<file path="config.mk">
export PLATFORM = ihp-sg13g2
export DESIGN_NAME = rvx_core_fetch_unit
export DESIGN_NICKNAME = d
export VERILOG_FILES = /design/src/rtl/rvx_core_fetch_unit.sv
export SDC_FILE = /design/constraint.sdc
export NUM_CORES = 1
export LEC_CHECK = 0
export BUFFER_PORTS_ARGS = -buffer_cell sg13g2_buf_2
export CAP_MARGIN = 40
export CORE_MARGIN = 22
export CORE_UTILIZATION = 55
export DETAILED_ROUTE_END_ITERATION = 8
export PLACE_DENSITY = 0.76
export SLEW_MARGIN = 20
export SYNTH_ARGS = -nofsm -noshare
export SYNTH_HDL_FRONTEND = slang
export SYNTH_SLANG_ARGS = --single-unit
</file>
<file path="constraint.sdc">
create_clock -name clock -period 3.7 [get_ports clock]
set_clock_uncertainty 0.15 [all_clocks]
set_input_delay 0.37 -clock clock [delete_from_list [all_inputs] [get_ports clock]]
set_output_delay 0.37 -clock clock [all_outputs]
set_load 0.02 [all_outputs]
</file>
<file path="src/rtl/rvx_core_fetch_unit.sv">
// rvx_core_fetch_unit: instruction fetch stage (s0) of the RVX core.
// Holds the fetch PC and keeps at most one request outstanding on the instruction memory port.
// Delivers {pc, instruction} into the s1 register.
// On a trap or a taken branch, the fetch PC is redirected and any in-flight response is
// discarded. A one-entry skid buffer absorbs a response that arrives while s1 is stalled.
//
// Ports
//   clock, reset                  core clock; synchronous active-high reset
//   take_branch_s1, branch_target_s1   branch/jump redirect from s1 (ignored while stalled)
//   trap_taken, trap_target       trap redirect, highest priority
//   stall_s1                      s1 register must hold
//   imem_address/request/grant    request channel, address stable until granted
//   imem_rvalid/rdata             response channel
//   pc_s1, instruction_s1, instruction_valid_s1   s1 register
module rvx_core_fetch_unit #(
  parameter logic [31:0] BOOT_ADDRESS    = 32'h0000_0000,
  parameter logic [31:0] NOP_INSTRUCTION = 32'h0000_0013
) (
  input  logic        clock,
  input  logic        reset,
  input  logic        take_branch_s1,
  input  logic [31:0] branch_target_s1,
  input  logic        trap_taken,
  input  logic [31:0] trap_target,
  input  logic        stall_s1,
  output logic [31:0] imem_address,
  output logic        imem_request,
  input  logic        imem_grant,
  input  logic        imem_rvalid,
  input  logic [31:0] imem_rdata,
  output logic [31:0] pc_s1,
  output logic [31:0] instruction_s1,
  output logic        instruction_valid_s1
);

  typedef enum logic [1:0] {StIdle, StRequest, StWait, StFull} state_e;

  state_e      state_q, state_d;
  logic [31:0] fetch_pc_q, fetch_pc_d;
  logic [31:0] req_addr_q, req_addr_d;
  logic        kill_q, kill_d;
  logic [31:0] pc_s1_q, pc_s1_d;
  logic [31:0] instr_s1_q, instr_s1_d;
  logic        valid_s1_q, valid_s1_d;
  logic [31:0] skid_pc_q, skid_pc_d;
  logic [31:0] skid_instr_q, skid_instr_d;
  logic        skid_valid_q, skid_valid_d;

  logic        response;
  logic        redirect;
  logic [31:0] target;

  assign response = (state_q == StWait) && imem_rvalid;
  assign redirect = trap_taken || (take_branch_s1 && !stall_s1);
  assign target   = (trap_taken ? trap_target : branch_target_s1) & 32'hFFFF_FFFC;

  always_comb begin
    state_d      = state_q;
    fetch_pc_d   = fetch_pc_q;
    req_addr_d   = req_addr_q;
    kill_d       = kill_q;
    pc_s1_d      = pc_s1_q;
    instr_s1_d   = instr_s1_q;
    valid_s1_d   = valid_s1_q;
    skid_pc_d    = skid_pc_q;
    skid_instr_d = skid_instr_q;
    skid_valid_d = skid_valid_q;

    // s1 drains by default whenever it is allowed to advance.
    if (!stall_s1) begin
      valid_s1_d = 1'b0;
      instr_s1_d = NOP_INSTRUCTION;
    end

    unique case (state_q)
      StIdle: state_d = StRequest;
      StRequest: begin
        if (imem_grant) state_d = StWait;
      end
      StWait: begin
        if (response) begin
          state_d = StRequest;
          if (kill_q) begin
            kill_d = 1'b0;
          end else begin
            fetch_pc_d = fetch_pc_q + 32'd4;
            if (!valid_s1_q || !stall_s1) begin
              pc_s1_d    = fetch_pc_q;
              instr_s1_d = imem_rdata;
              valid_s1_d = 1'b1;
            end else begin
              skid_pc_d    = fetch_pc_q;
              skid_instr_d = imem_rdata;
              skid_valid_d = 1'b1;
              state_d      = StFull;
            end
          end
        end
      end
      StFull: begin
        if (!stall_s1) begin
          pc_s1_d      = skid_pc_q;
          instr_s1_d   = skid_instr_q;
          valid_s1_d   = 1'b1;
          skid_valid_d = 1'b0;
          state_d      = StRequest;
        end
      end
      default: state_d = StIdle;
    endcase

    if (redirect) begin
      fetch_pc_d   = target;
      valid_s1_d   = 1'b0;
      instr_s1_d   = NOP_INSTRUCTION;
      skid_valid_d = 1'b0;
      unique case (state_q)
        // The issued (or still pending) request must complete before the target is fetched.
        StRequest: kill_d = 1'b1;
        // A response in this same cycle closes the old request; otherwise it must be killed.
        StWait: begin
          if (response) begin
            kill_d  = 1'b0;
            state_d = StRequest;
          end else begin
            kill_d = 1'b1;
          end
        end
        default: begin
          kill_d  = 1'b0;
          state_d = StRequest;
        end
      endcase
    end

    // The address tracks the fetch PC except while an ungranted request is on the bus.
    if (!(state_q == StRequest && !imem_grant)) req_addr_d = fetch_pc_d;
  end

  always_ff @(posedge clock) begin
    if (reset) begin
      state_q      <= StIdle;
      fetch_pc_q   <= BOOT_ADDRESS;
      req_addr_q   <= BOOT_ADDRESS;
      kill_q       <= 1'b0;
      pc_s1_q      <= BOOT_ADDRESS;
      instr_s1_q   <= NOP_INSTRUCTION;
      valid_s1_q   <= 1'b0;
      skid_pc_q    <= BOOT_ADDRESS;
      skid_instr_q <= NOP_INSTRUCTION;
      skid_valid_q <= 1'b0;
    end else begin
      state_q      <= state_d;
      fetch_pc_q   <= fetch_pc_d;
      req_addr_q   <= req_addr_d;
      kill_q       <= kill_d;
      pc_s1_q      <= pc_s1_d;
      instr_s1_q   <= instr_s1_d;
      valid_s1_q   <= valid_s1_d;
      skid_pc_q    <= skid_pc_d;
      skid_instr_q <= skid_instr_d;
      skid_valid_q <= skid_valid_d;
    end
  end

  assign imem_request         = (state_q == StRequest);
  assign imem_address         = req_addr_q;
  assign pc_s1                = pc_s1_q;
  assign instruction_s1       = instr_s1_q;
  assign instruction_valid_s1 = valid_s1_q;

endmodule

</file>
==> summary by stage, run 1 <==
Clock network
The total CTS buffers is 49. In this run the clock root is driven by a sg13g2_buf_8. Post-CTS timing repair inserted 0 buffers for setup. The clock insertion delay at the later pin of the skew report is 0.37 ns. After clock tree synthesis, the flow added hold-fix buffers numbering 3. In this run the number of H-tree levels came out at 5.

The tree built by TritonCTS fans out to 196 sinks. The TritonCTS clock tree is done. Gates resized during post-CTS repair numbered 0. The maximum number of buffers from clock root to sink is 3. Clock-pin slew was measured on the worst setup and hold paths at 0.03 ns.

Timing
The portion of the clock cycle consumed by the worst path in the final layout is 0.562. The final setup violation count is 0. The final hold slack is 0.0294 ns. Derived from the worst setup path, the maximum achievable clock frequency is 0.481 GHz. The transition time at the pin with the least slew margin is 0.377 ns. The max-slew headroom at the worst pin is 0.850.

The worst path meets setup with 1.62 ns of slack. After routing, the total negative slack on setup checks comes to 0 ns. The worst path needs 2.08 ns of the cycle, external delays included. The final max-slew violation count is 0. The number of max-fanout violations in the final report is 1.

Setup repair after global routing left no endpoint under its margin. The total count of hold-check failures in the final report is 0.

Pwr
The internal power of the cells totals 0.00438 W. The leakage power total is 764 nW. Of the total power, the share spent switching nets is 0.173. For this design the ratio of total power to cell area is 230 nW/um2. Of the total power, the clock network draws 0.365.

The worst voltage drop across the vdd grid is 7.66 mV. The share of total power dissipated in sequential elements is 0.565. The fraction of power consumed by combinational cells is 0.070. The net switching power figure is 0.000915 W.

Floorplan
The initial utilization of the core area, before any placement, comes to 0.559. The number of cell rows is 48. The I/O pin count is 201.

In this run the vertical extent of the chip is 228 um. The floorplan die width is 228 um. The region available for standard cell placement spans 33400 um2.

The well-tap cell count is 0. The floorplan die area is 52100 um2.

Place
The placed instance area is 21500 um2. At the end of routability-driven placement, the weighted congestion stood at 0.545. After detailed placement, the design holds a cell count of 1533. The count of port buffers added during placement is 196. The post-place setup slack is 1.43 ns.

The estimated wirelength of the detail-placed design is 31700 um.

Worst setup path
Among all stages on the critical path, the largest delay is contributed by sg13g2_nand3_1. The signal on the critical path passes through nor2b_1, buf_1, nand3_1, buf_1, nor3_2, mux2_2, o21ai_1. The number of cells on the worst reg-to-reg path is 7. The setup slack of the most critical reg-to-reg path is 1.62 ns.

The delay of the slowest critical-path stage is 0.29 ns. The path length in cells of the critical path is 7. The worst setup path is of the register to register kind.

The worst register-to-register path begins at state_q[0]. The kind of cell adding the most delay to the critical path is simple AND/OR/NAND/NOR gates. The critical register-to-register path endpoint is imem_address[31]. In this run the worst path has a maximum fanout of 8. Among the stages of the critical path, the cell type that occurs most often is sg13g2_buf_1.

The combined buffer and inverter count along the critical path is 2. For the worst setup path, the data arrival time is 2.16 ns. The element type at the critical path end is a register.

For the worst setup path, the data required time is 3.78 ns. The critical path startpoint category is a register.

Worst hold path
The worst hold path was traced through 3 stages. The hold path startpoint is imem_rdata[15]. The min-delay analysis places its worst path in the category primary input to register. The endpoint of the worst hold-timing path is skid_instr_q[15].

Logic synthesis
The synthesized design contains 196 register bits. After technology mapping, the gate count stands at 1150. In the synthesized netlist the dominant register cell turns out to be sg13g2_dfrbpq_1.

For this run, the register share of the synthesized area comes to 0.515. For this run, the number of Yosys warnings is 1. The number of different library cells used by synthesis comes to 37. The mean cell area of the mapped netlist is 16.2 um2. The synthesized netlist occupies a cell area of 18700 um2.

Status
The checks that failed: max-fanout violations. The flow ran to the end, but the final reports show violations.

Route
The mean number of vias per cell is 5.63. Before antenna repair, the detailed router went through 4 iterations. After detailed routing, the number of remaining DRC violations is 0. Once detail routing completed, the nets flagged for antenna violations numbered 0.

The final routed wire length divided by cell count is 25.0 um. The routed layout has 8950 vias. For this block, the initial DRC count from the detailed router was 499. The final wirelength is 39800 um.

Finish
The finished layout holds 1590 standard cells, fillers aside. The final-layout fill cell count is 1654. The repair_antennas step left the layout with diodes totalling 0. At the end of the flow, the number of nets in the layout was 1691. The layout cell share with drive strength beyond 1 is 0.162. The top cell types in the final layout, fill and taps aside, are sg13g2_dfrbpq_1 (196), sg13g2_tiehi (196), sg13g2_buf_2 (196), sg13g2_nand2_1 (176), sg13g2_a21oi_1 (124).

With fillers left out, the area of the finished cells amounts to 23100 um2. Relative to the synthesized area, the layout overhead comes to 23.6%.

GRT
The number of global-route vias before repair was 9211. The first global-routing pass estimated 61400 um of wire. The global router's overall resource usage is 0.101. The number of antenna violations at the first check in global routing is 0.

The sum of overflow across all layers after global routing is 0. Entering global routing, the biggest net connects 17 pins.

Run
The max capacitance violation total is 0.
## cells in the mapped netlist, types with 3 or more instances
cell	number	area [um2]
sg13g2_and3_1	6	76.2
sg13g2_buf_2	27	245
sg13g2_nor2b_1	12	109
sg13g2_a21o_1	7	88.9
sg13g2_or3_1	3	38.1
sg13g2_buf_4	10	145
sg13g2_nand2b_1	29	263
sg13g2_nor2_1	111	806
sg13g2_nand3b_1	23	292
sg13g2_mux2_2	4	79.8
sg13g2_o21ai_1	56	508
sg13g2_nor3_1	73	662
sg13g2_nand3_1	24	218
sg13g2_nand2_1	176	1280
sg13g2_buf_1	72	523
sg13g2_nor4_1	10	109
sg13g2_mux2_1	52	943
sg13g2_a221oi_1	4	58.1
sg13g2_nor4_2	3	65.3
sg13g2_inv_1	21	114
sg13g2_a22oi_1	36	391
sg13g2_and2_1	25	227
sg13g2_buf_8	10	236
sg13g2_a21oi_1	124	1120
sg13g2_or2_1	5	45.4
sg13g2_dfrbpq_1	196	9600
sg13g2_nand4_1	16	174
## tightest hold or removal path, delay by kind of cell
kind,cells,cell delay (ns)
AO/OA/AOI/OAI,1,0.05
buffers and inverters,1,0.06
AND/OR/NAND/NOR,1,0.03
## cell families (layout without fill, tap and decap cells)
kind of cell,count (synthesis),count (layout),synth area share
DFF,196,196,0.515
xor gates and xnor gates,4,4,0.00311
muxes,56,56,0.0548
AOI/OAI and AO/OA,227,227,0.116
buffers and inverters,141,386,0.0701
and+or+nand+nor,525,525,0.241
other,1,196,0.000389
## worst max-delay path by stage
stage	startpoint	end	slack, ns
2_1_floorplan	imem_rvalid	fetch_pc_q[23]	2.15
3_3_place_gp	imem_rvalid	skid_pc_q[27]	1.47
3_5_place_dp	imem_rvalid	imem_address[31]	1.43
4_1_cts	state_q[0]	imem_address[31]	1.64
5_1_grt	state_q[0]	imem_address[31]	1.42
6_report	state_q[0]	imem_address[31]	1.62
## sequential cells by signal (all words and copies together), names as in the netlist
| signal | flops |
|---|---|
| instruction_valid_s1 | 1 |
| pc_s1 | 32 |
| state_q | 2 |
| skid_instr_q | 32 |
| kill_q | 1 |
| imem_address | 32 |
| skid_pc_q | 32 |
| instruction_s1 | 32 |
| fetch_pc_q | 32 |
## power groups by stage
| stage | logic [W] | clock network [W] | registers [W] |
|---|---|---|---|
| final | 0.000371 | 0.00194 | 0.00299 |
| after global routing | 0.000412 | 0.00204 | 0.00300 |
| after detailed placement | 0.000363 | 0 | 0.00302 |
| after CTS | 0.000369 | 0.00195 | 0.00299 |
| after floorplan | 0.000241 | 0 | 0.00302 |
| after global placement | 0.000359 | 0 | 0.00302 |
## per-stage QoR
stage / utilization / total power, W
after floorplan: - / 0.00326
after global placement: 0.644 / 0.00337
after detailed placement: 0.644 / 0.00338
after CTS: 0.691 / 0.00531
after global routing: 0.691 / 0.00545
final: 0.691 / 0.00530
## layer usage
metal,global-route usage,wire [um],share of wire,up-vias
Metal1,-,-,-,4744
Metal2,0.256,21300,0.54,4002
Metal3,0.159,17300,0.43,204
Metal4,0.000852,1220,0.031,0
Metal5,0,0,0,-
## cell type report
class	instances	area (um2)	area share
Inverter	21	114	0.00496
Timing Repair Buffer	312	2660	0.115
Clock buffer	49	1500	0.0652
Multi-Input combinational cell	812	7740	0.336
Clock inverter	4	21.8	0.000944
Tie cell	196	1420	0.0617
Sequential cell	196	9600	0.416
(Power assumes the default switching activity.)
==> run 2, diff against run 1 <==
- clock period: 3.7 -> 2.09 ns (I/O delays scaled with it)
==> run 2 against run 1 <==
The run still ends with max-fanout violations unresolved. Critical path depth unchanged. Global-route usage increased by 0.18 points. Non-clock buffer count increased by 60. Wire length increased by 2.8%. Design area increased by 3.7%. Largest cell class unchanged.
==> summary by stage, run 2 (synthesis gave the netlist of run 1 again) <==
Status
Status: finished, violations left (unchanged). Violations in the final reports: max-fanout violations (unchanged).

Clock network
The CTS sink count was 196 (unchanged). The number of gates resized after cts is 0 (unchanged). The total CTS buffers is 49 (unchanged). The TritonCTS clock tree was done (unchanged). The maximum number of buffers from clock root to sink is 3 (unchanged).

The clock-pin slew on the worst setup and hold paths is 0.03 ns (about the same). The CTS root buffer is sg13g2_buf_8 (unchanged). The clock insertion delay at the later pin of the skew report was 0.37 ns (about the same).

The H-tree level count is 5 (unchanged).

Finish
The net count of the finished layout came to 1751 (was 1691). The layout cell share with drive strength beyond 1 is 0.165 (was 0.162). The number of antenna repair diodes came to 0 (unchanged).

Highest-count cells in the layout ignoring fill and taps: sg13g2_buf_2 (209), sg13g2_dfrbpq_1 (196), sg13g2_tiehi (196), sg13g2_nand2_1 (176), sg13g2_a21oi_1 (124) (was sg13g2_dfrbpq_1 (196), sg13g2_tiehi (196), sg13g2_buf_2 (196), sg13g2_nand2_1 (176), sg13g2_a21oi_1 (124)). The most frequent standard cell in the layout excluding fill and tap cells is sg13g2_buf_2. The final-layout fill cell count is 1532 (was 1654). The signed area change from the synthesized netlist to the final layout is 28.1% (was 23.6%).

GRT
The global router's overall resource usage is 0.103 (was 0.101). The sum of overflow across all layers after global routing is 0 (unchanged). The number of antenna violations at the first check in global routing came to 0 (unchanged). The number of global-route vias before repair came to 9385 (was 9211). The maximum number of pins on one net before global-route repair came to 17 (unchanged). The wire length of the first global-routing pass came to 62400 um (was 61400 um).

Worst setup path
The maximum net fanout on the critical path is 8 (unchanged). The kind of cell adding the most delay to the critical path is simple AND/OR/NAND/NOR gates (unchanged). The delay of the slowest critical-path stage is 0.34 ns (was 0.29 ns). The path length in cells of the critical path is 7 (unchanged).

The number of cells on the worst reg-to-reg path is 7 (unchanged). The startpoint-to-endpoint class of the critical path is register to register (unchanged). The required time reported for the critical path endpoint came to 2.18 ns (was 3.78 ns).

The combined buffer and inverter count along the critical path came to 3 (was 2). The most prevalent standard cell on the critical path is sg13g2_buf_1 (unchanged). Chain of cells forming the critical path: buf_1, nand2_1, nor2_1, buf_1, buf_1, a22oi_1, a21oi_1 (was nor2b_1, buf_1, nand3_1, buf_1, nor3_2, mux2_2, o21ai_1). The critical path startpoint category is a register (unchanged). The standard cell with the maximum stage delay on the critical path was sg13g2_nor2_1 (was sg13g2_nand3_1). The data arrival time of the critical path was 1.93 ns (was 2.16 ns).

The element type at the critical path end is a register (unchanged).

Floorplan
The I/O pin count is 201 (unchanged). The well-tap cell count is 0 (unchanged). The initial core utilization came to 0.559 (unchanged). The floorplan die area came to 52100 um2 (unchanged). The number of cell rows came to 48 (unchanged). The floorplan die width is 228 um (unchanged). The die height is 228 um (unchanged). The total core area is 33400 um2 (unchanged).

Timing
The time the worst path needs with I/O delays and setup is 1.84 ns (was 2.08 ns). The portion of the clock cycle consumed by the worst path in the final layout came to 0.881 (was 0.562). The final setup violation count came to 0 (unchanged). The number of max-fanout violations in the final report is 1 (unchanged).

The final setup TNS was 0 ns (unchanged). The maximum clock rate is 0.543 GHz (was 0.481 GHz). The transition time at the pin with the least slew margin was 0.471 ns (was 0.377 ns). The max-slew headroom at the worst pin is 0.812 (was 0.850).

The final max-slew violation count was 0 (unchanged). Unrepaired setup endpoints after global routing: false (unchanged). The post-layout worst setup margin is 0.249 ns (was 1.62 ns).

The total count of hold-check failures in the final report is 0 (unchanged).

Pwr
The net switching power figure was 0.00163 W (was 0.000915 W). The ratio of total power to cell area is 395 nW/um2 (was 230 nW/um2). The power share of the clock group was 0.363 (was 0.365). The cell-internal power came to 0.00781 W (was 0.00438 W). The leakage power total came to 743 nW (was 764 nW).

The worst voltage drop across the vdd grid is 26.3 mV (was 7.66 mV). The fraction of power consumed by combinational cells came to 0.076 (was 0.070). The register share of total power is 0.561 (was 0.565). The switching part of the total power is 0.173 (about the same).

Place
The post-place setup slack came to 0.280 ns (was 1.43 ns). The final RePlAce weighted congestion is 0.551 (was 0.545). The count of port buffers added during placement was 196 (unchanged). The estimated wirelength of the detail-placed design is 31800 um (was 31700 um).

Route
The detailed-route via count is 9194 (was 8950). The first-pass detailed-route iteration total came to 5 (was 4). The final routed wire length divided by cell count came to 24.8 um (was 25.0 um).

The count of antenna-violating nets left after detailed routing is 0 (unchanged). The mean number of vias per cell was 5.57 (was 5.63). The number of DRC violations after detailed-routing iteration 0 is 613 (was 499). The remaining routing DRC violations is 0 (unchanged). The final wirelength is 40900 um (was 39800 um).

Worst hold path
The count of cells along the worst hold path came to 4 (was 3). The type of the most critical hold path is primary input to register (unchanged).

Run
The max capacitance violation total is 0 (unchanged).
-- run 2: changes by cell type in the layout (fill, tap and decap cells not counted), sizes merged --
cell	delta
buf	+21
dlygate4sd3	+39
-- run 2: area by class of cell --
class | instances | area [um2] | share of cell area
Clock buffer | 49 | 1500 | 0.0629
Clock inverter | 4 | 21.8 | 0.000911
Inverter | 21 | 114 | 0.00478
Multi-Input combinational cell | 812 | 7740 | 0.324
Sequential cell | 196 | 9600 | 0.402
Tie cell | 196 | 1420 | 0.0595
Timing Repair Buffer | 372 | 3500 | 0.146
-- run 2: metal layers --
metal	vias to the layer above	routed length, um	global-route usage
Metal5	-	27	0
Metal4	5	1630	0.00136
Metal3	244	18000	0.163
Metal2	4074	21300	0.258
Metal1	4871	-	-
-- run 2: worst min-delay path, cell delays in order --
cell and delay, ns:
sg13g2_buf_2 0.05, sg13g2_mux2_1 0.09, sg13g2_nor2_1 0.05, sg13g2_nor3_1 0.08
-- run 2: final timing paths --
kind	from	end	slack (ns)
worst max-delay path	state_q[1]	instruction_s1[27]	0.25
worst min-delay path	trap_target[31]	fetch_pc_q[31]	0.03
worst max register to register	state_q[1]	instruction_s1[27]	0.25
worst min register to register	instruction_s1[18]	instruction_s1[18]	0.14
-- run 2: stage by stage --
stage	instances	area, um2	util	total power [W]	hold slack [ns]
after CTS	1650	23900	0.717	0.00947	0.00586
after detailed placement	1554	21700	0.650	0.00599	0.132
after floorplan	1345	20100	-	0.00577	0.126
after global placement	1554	21700	0.650	0.00598	0.126
final	1650	23900	0.717	0.00944	0.0334
after global routing	1650	23900	0.717	0.00971	0.0235
-- run 2: what timing repair did --
item                      CTS  global route
setup buffers               0             0
hold buffers               43             0
hold endpoints to repair   73             0
-- run 2: power groups by stage --
stage                     logic (W)  registers [W]  clock network, W
after global routing       0.000788        0.00531           0.00362
after detailed placement   0.000652        0.00534                 0
after CTS                  0.000709        0.00530           0.00346
after global placement     0.000646        0.00534                 0
final                      0.000714        0.00530           0.00343
after floorplan            0.000427        0.00534                 0
==> run 3, diff against run 2 <==
- GPL_TIMING_DRIVEN: default -> 0
==> run 3 against run 2 <==
The flow still finishes with violations (max-fanout violations). Final cell count up 4.0%. Hold slack worse by 0.0084 ns. Via count up 7.7%. Sequential share of layout area down 1.2 points. Critical path depth up 4. Total power up 1.2%. First-iteration DRC count up 7.5%. Wire length up 15%. Die area unchanged. Clock-buffer cell count unchanged. Combinational power up 19%. Critical path type unchanged. Largest cell class unchanged. Largest power group unchanged.
==> summary by stage, run 3 (synthesis gave the netlist of run 1 again) <==
Floorplan
The total core area is 33400 um2 (unchanged). The die height is 228 um (unchanged). The I/O pin count is 201 (unchanged). The number of cell rows is 48 (unchanged). The well-tap cell count is 0 (unchanged).

The initial core utilization is 0.559 (unchanged). The floorplan die area came to 52100 um2 (unchanged). The floorplan die width was 228 um (unchanged).

Clock network
The total CTS buffers came to 49 (unchanged). The clock insertion delay at the later pin of the skew report is 0.38 ns (was 0.37 ns). The CTS sink count was 196 (unchanged). The maximum number of buffers from clock root to sink is 3 (unchanged).

The TritonCTS clock tree is done (unchanged). The CTS root buffer is sg13g2_buf_8 (unchanged). The H-tree level count is 5 (unchanged).

The clock-pin slew on the worst setup and hold paths is 0.03 ns (about the same).

Worst setup path
The maximum net fanout on the critical path is 8 (unchanged). The combined buffer and inverter count along the critical path is 6 (was 3). The critical path startpoint category was a register (unchanged). The delay of the slowest critical-path stage is 0.22 ns (was 0.34 ns). The required time reported for the critical path endpoint is 2.17 ns (was 2.18 ns). The data arrival time of the critical path is 2.05 ns (was 1.93 ns).

The most prevalent standard cell on the critical path is sg13g2_buf_1 (unchanged). The element type at the critical path end is a register (unchanged). The standard cell with the maximum stage delay on the critical path is sg13g2_nand3_1 (was sg13g2_nor2_1).

The source of the critical timing path is state_q[1] (unchanged). The kind of cell adding the most delay to the critical path is buffers and inverters (was simple AND/OR/NAND/NOR gates). The startpoint-to-endpoint class of the critical path was register to register (unchanged). Chain of cells forming the critical path: buf_8, buf_1, nor2b_1, buf_4, buf_2, nand3_1, buf_1, buf_1, o21ai_1, nand3_1, o21ai_1 (was buf_1, nand2_1, nor2_1, buf_1, buf_1, a22oi_1, a21oi_1). The launch point of the worst reg-to-reg path is state_q[1] (unchanged).

Timing
The final setup TNS was 0 ns (unchanged). The total count of hold-check failures in the final report is 0 (unchanged). The number of max-fanout violations in the final report is 1 (unchanged). The max-slew headroom at the worst pin was 0.814 (was 0.812). The time the worst path needs with I/O delays and setup is 1.97 ns (was 1.84 ns). The portion of the clock cycle consumed by the worst path in the final layout is 0.942 (was 0.881). The transition time at the pin with the least slew margin is 0.466 ns (was 0.471 ns). The final setup violation count is 0 (unchanged). The final max-slew violation count is 0 (unchanged).

The maximum clock rate is 0.508 GHz (was 0.543 GHz). Unrepaired setup endpoints after global routing: false (unchanged).

Worst hold path
The type of the most critical hold path is primary input to register (unchanged). The hold path startpoint is trap_target[27] (was trap_target[31]).

Route
The Metal2 routed wirelength after detailed routing came to 23600 um (was 21300 um). The detailed-route via count is 9903 (was 9194). The mean number of vias per cell was 5.77 (was 5.57). The total Metal3 wirelength after detailed routing is 20800 um (was 18000 um). The number of DRC violations after detailed-routing iteration 0 is 659 (was 613).

The first-pass detailed-route iteration total is 5 (unchanged). The final routed wire length divided by cell count is 27.4 um (was 24.8 um). The final wirelength is 47000 um (was 40900 um). The remaining routing DRC violations is 0 (unchanged). The count of antenna-violating nets left after detailed routing was 0 (unchanged). The wire length on Metal4 is 2690 um (was 1630 um).

Status
Status: finished, violations left (unchanged). Violations in the final reports: max-fanout violations (unchanged).

Pwr
The worst voltage drop across the vdd grid was 11.4 mV (was 26.3 mV). The ratio of total power to cell area came to 387 nW/um2 (was 395 nW/um2). The net switching power figure is 0.00169 W (was 0.00163 W).

The power share of the clock group is 0.360 (was 0.363). The fraction of power consumed by combinational cells is 0.089 (was 0.076). The switching part of the total power is 0.177 (was 0.173).

The register share of total power is 0.551 (was 0.561). The cell-internal power is 0.00786 W (was 0.00781 W). The leakage power total is 702 nW (was 743 nW).

Finish
The most frequent standard cell in the layout excluding fill and tap cells is sg13g2_buf_2 (unchanged). Highest-count cells in the layout ignoring fill and taps: sg13g2_buf_2 (225), sg13g2_dfrbpq_1 (196), sg13g2_tiehi (196), sg13g2_nand2_1 (176), sg13g2_buf_1 (148) (was sg13g2_buf_2 (209), sg13g2_dfrbpq_1 (196), sg13g2_tiehi (196), sg13g2_nand2_1 (176), sg13g2_a21oi_1 (124)). The number of antenna repair diodes was 0 (unchanged). The layout cell share with drive strength beyond 1 is 0.180 (was 0.165).

The signed area change from the synthesized netlist to the final layout is 32.2% (was 28.1%). The net count of the finished layout is 1817 (was 1751). The final-layout fill cell count is 1519 (was 1532). The post-route standard cell area excluding fillers is 24700 um2 (was 23900 um2).

GRT
The Metal2 routing resource usage after global routing is 0.293 (was 0.258). The sum of overflow across all layers after global routing came to 0 (unchanged). The number of global-route vias before repair is 9884 (was 9385). The Metal3 track utilization from global routing is 0.187 (was 0.163). The Metal4 routing resource usage after global routing is 0.00571 (was 0.00136). The global router's overall resource usage is 0.118 (was 0.103).

The maximum number of pins on one net before global-route repair is 17 (unchanged). The wire length of the first global-routing pass is 70300 um (was 62400 um). The highest-utilization routing layer at the global route stage is Metal2 (unchanged).

The number of antenna violations at the first check in global routing was 0 (unchanged).

Place
The count of port buffers added during placement came to 194 (was 196). The estimated wirelength of the detail-placed design was 37100 um (was 31800 um). The placed instance area came to 22400 um2 (was 21700 um2). The final RePlAce weighted congestion was 0.548 (was 0.551).

Run
The max capacitance violation total is 0 (unchanged).
## run 3: changes by cell type in the layout (fill, tap and decap cells not counted)
cell             delta
sg13g2_nand2b_2     +1
sg13g2_buf_8        +8
sg13g2_buf_2       +16
sg13g2_nand2b_1     -1
sg13g2_buf_1       +30
sg13g2_buf_16       +1
sg13g2_buf_4       +11
## run 3: per-stage QoR
step | total power (W) | hold slack (ns) | instances | worst slack [ns] | util
after CTS | 0.00955 | 0.00484 | 1714 | 0.0101 | 0.738
after global routing | 0.00981 | 0.0108 | 1716 | 0.00961 | 0.740
after detailed placement | 0.00609 | 0.127 | 1619 | 0.0131 | 0.672
final | 0.00956 | 0.0249 | 1716 | 0.122 | 0.740
after floorplan | 0.00577 | 0.126 | 1345 | 0.612 | -
after global placement | 0.00604 | 0.123 | 1539 | 0.323 | 0.655
## run 3: metal layers
metal | part of all wire | vias up
Metal5 | 0.00051 | -
Metal3 | 0.44 | 384
Metal1 | - | 5007
Metal2 | 0.50 | 4503
Metal4 | 0.057 | 9
## run 3: power groups by stage
stage	Clock [W]	Combinational (W)	Sequential [W]
floorplan	0	0.000427	0.00534
global route	0.00362	0.000927	0.00527
finish	0.00344	0.000852	0.00527
global placement	0	0.000738	0.00531
detailed placement	0	0.000781	0.00531
CTS	0.00345	0.000837	0.00526
## run 3: worst min-delay path, delay by kind of cell
| family | cells | cell delay, ns |
|---|---|---|
| buf+inv | 1 | 0.05 |
| mux | 1 | 0.09 |
| simple gates | 2 | 0.11 |
## run 3: what timing repair did
item                                    in CTS  in global routing
pin swaps                                    1                  1
hold endpoints to repair                    71                  1
hold buffers                                42                  1
setup buffers                                0                  1
endpoints found under the setup margin       1                 64
gates resized for setup                      0                  5
## run 3: final timing paths
path / slack [ns] / depth (start not counted) / to
worst max-delay path: 0.12 / 11 / imem_address[14]
worst min-delay path: 0.02 / 4 / fetch_pc_q[27]
worst max register to register: 0.12 / 11 / imem_address[14]
worst min register to register: 0.14 / 2 / instruction_s1[30]
## run 3: area by class of cell
class | count | area, um2 | area share
tie | 196 | 1420 | 0.0577
multi-input combinational | 812 | 7750 | 0.314
timing repair buffer | 318 | 3060 | 0.124
clock buffer | 49 | 1500 | 0.0610
clock inverter | 4 | 21.8 | 0.000882
buffer | 120 | 1200 | 0.0485
inverter | 21 | 114 | 0.00463
sequential | 196 | 9600 | 0.389
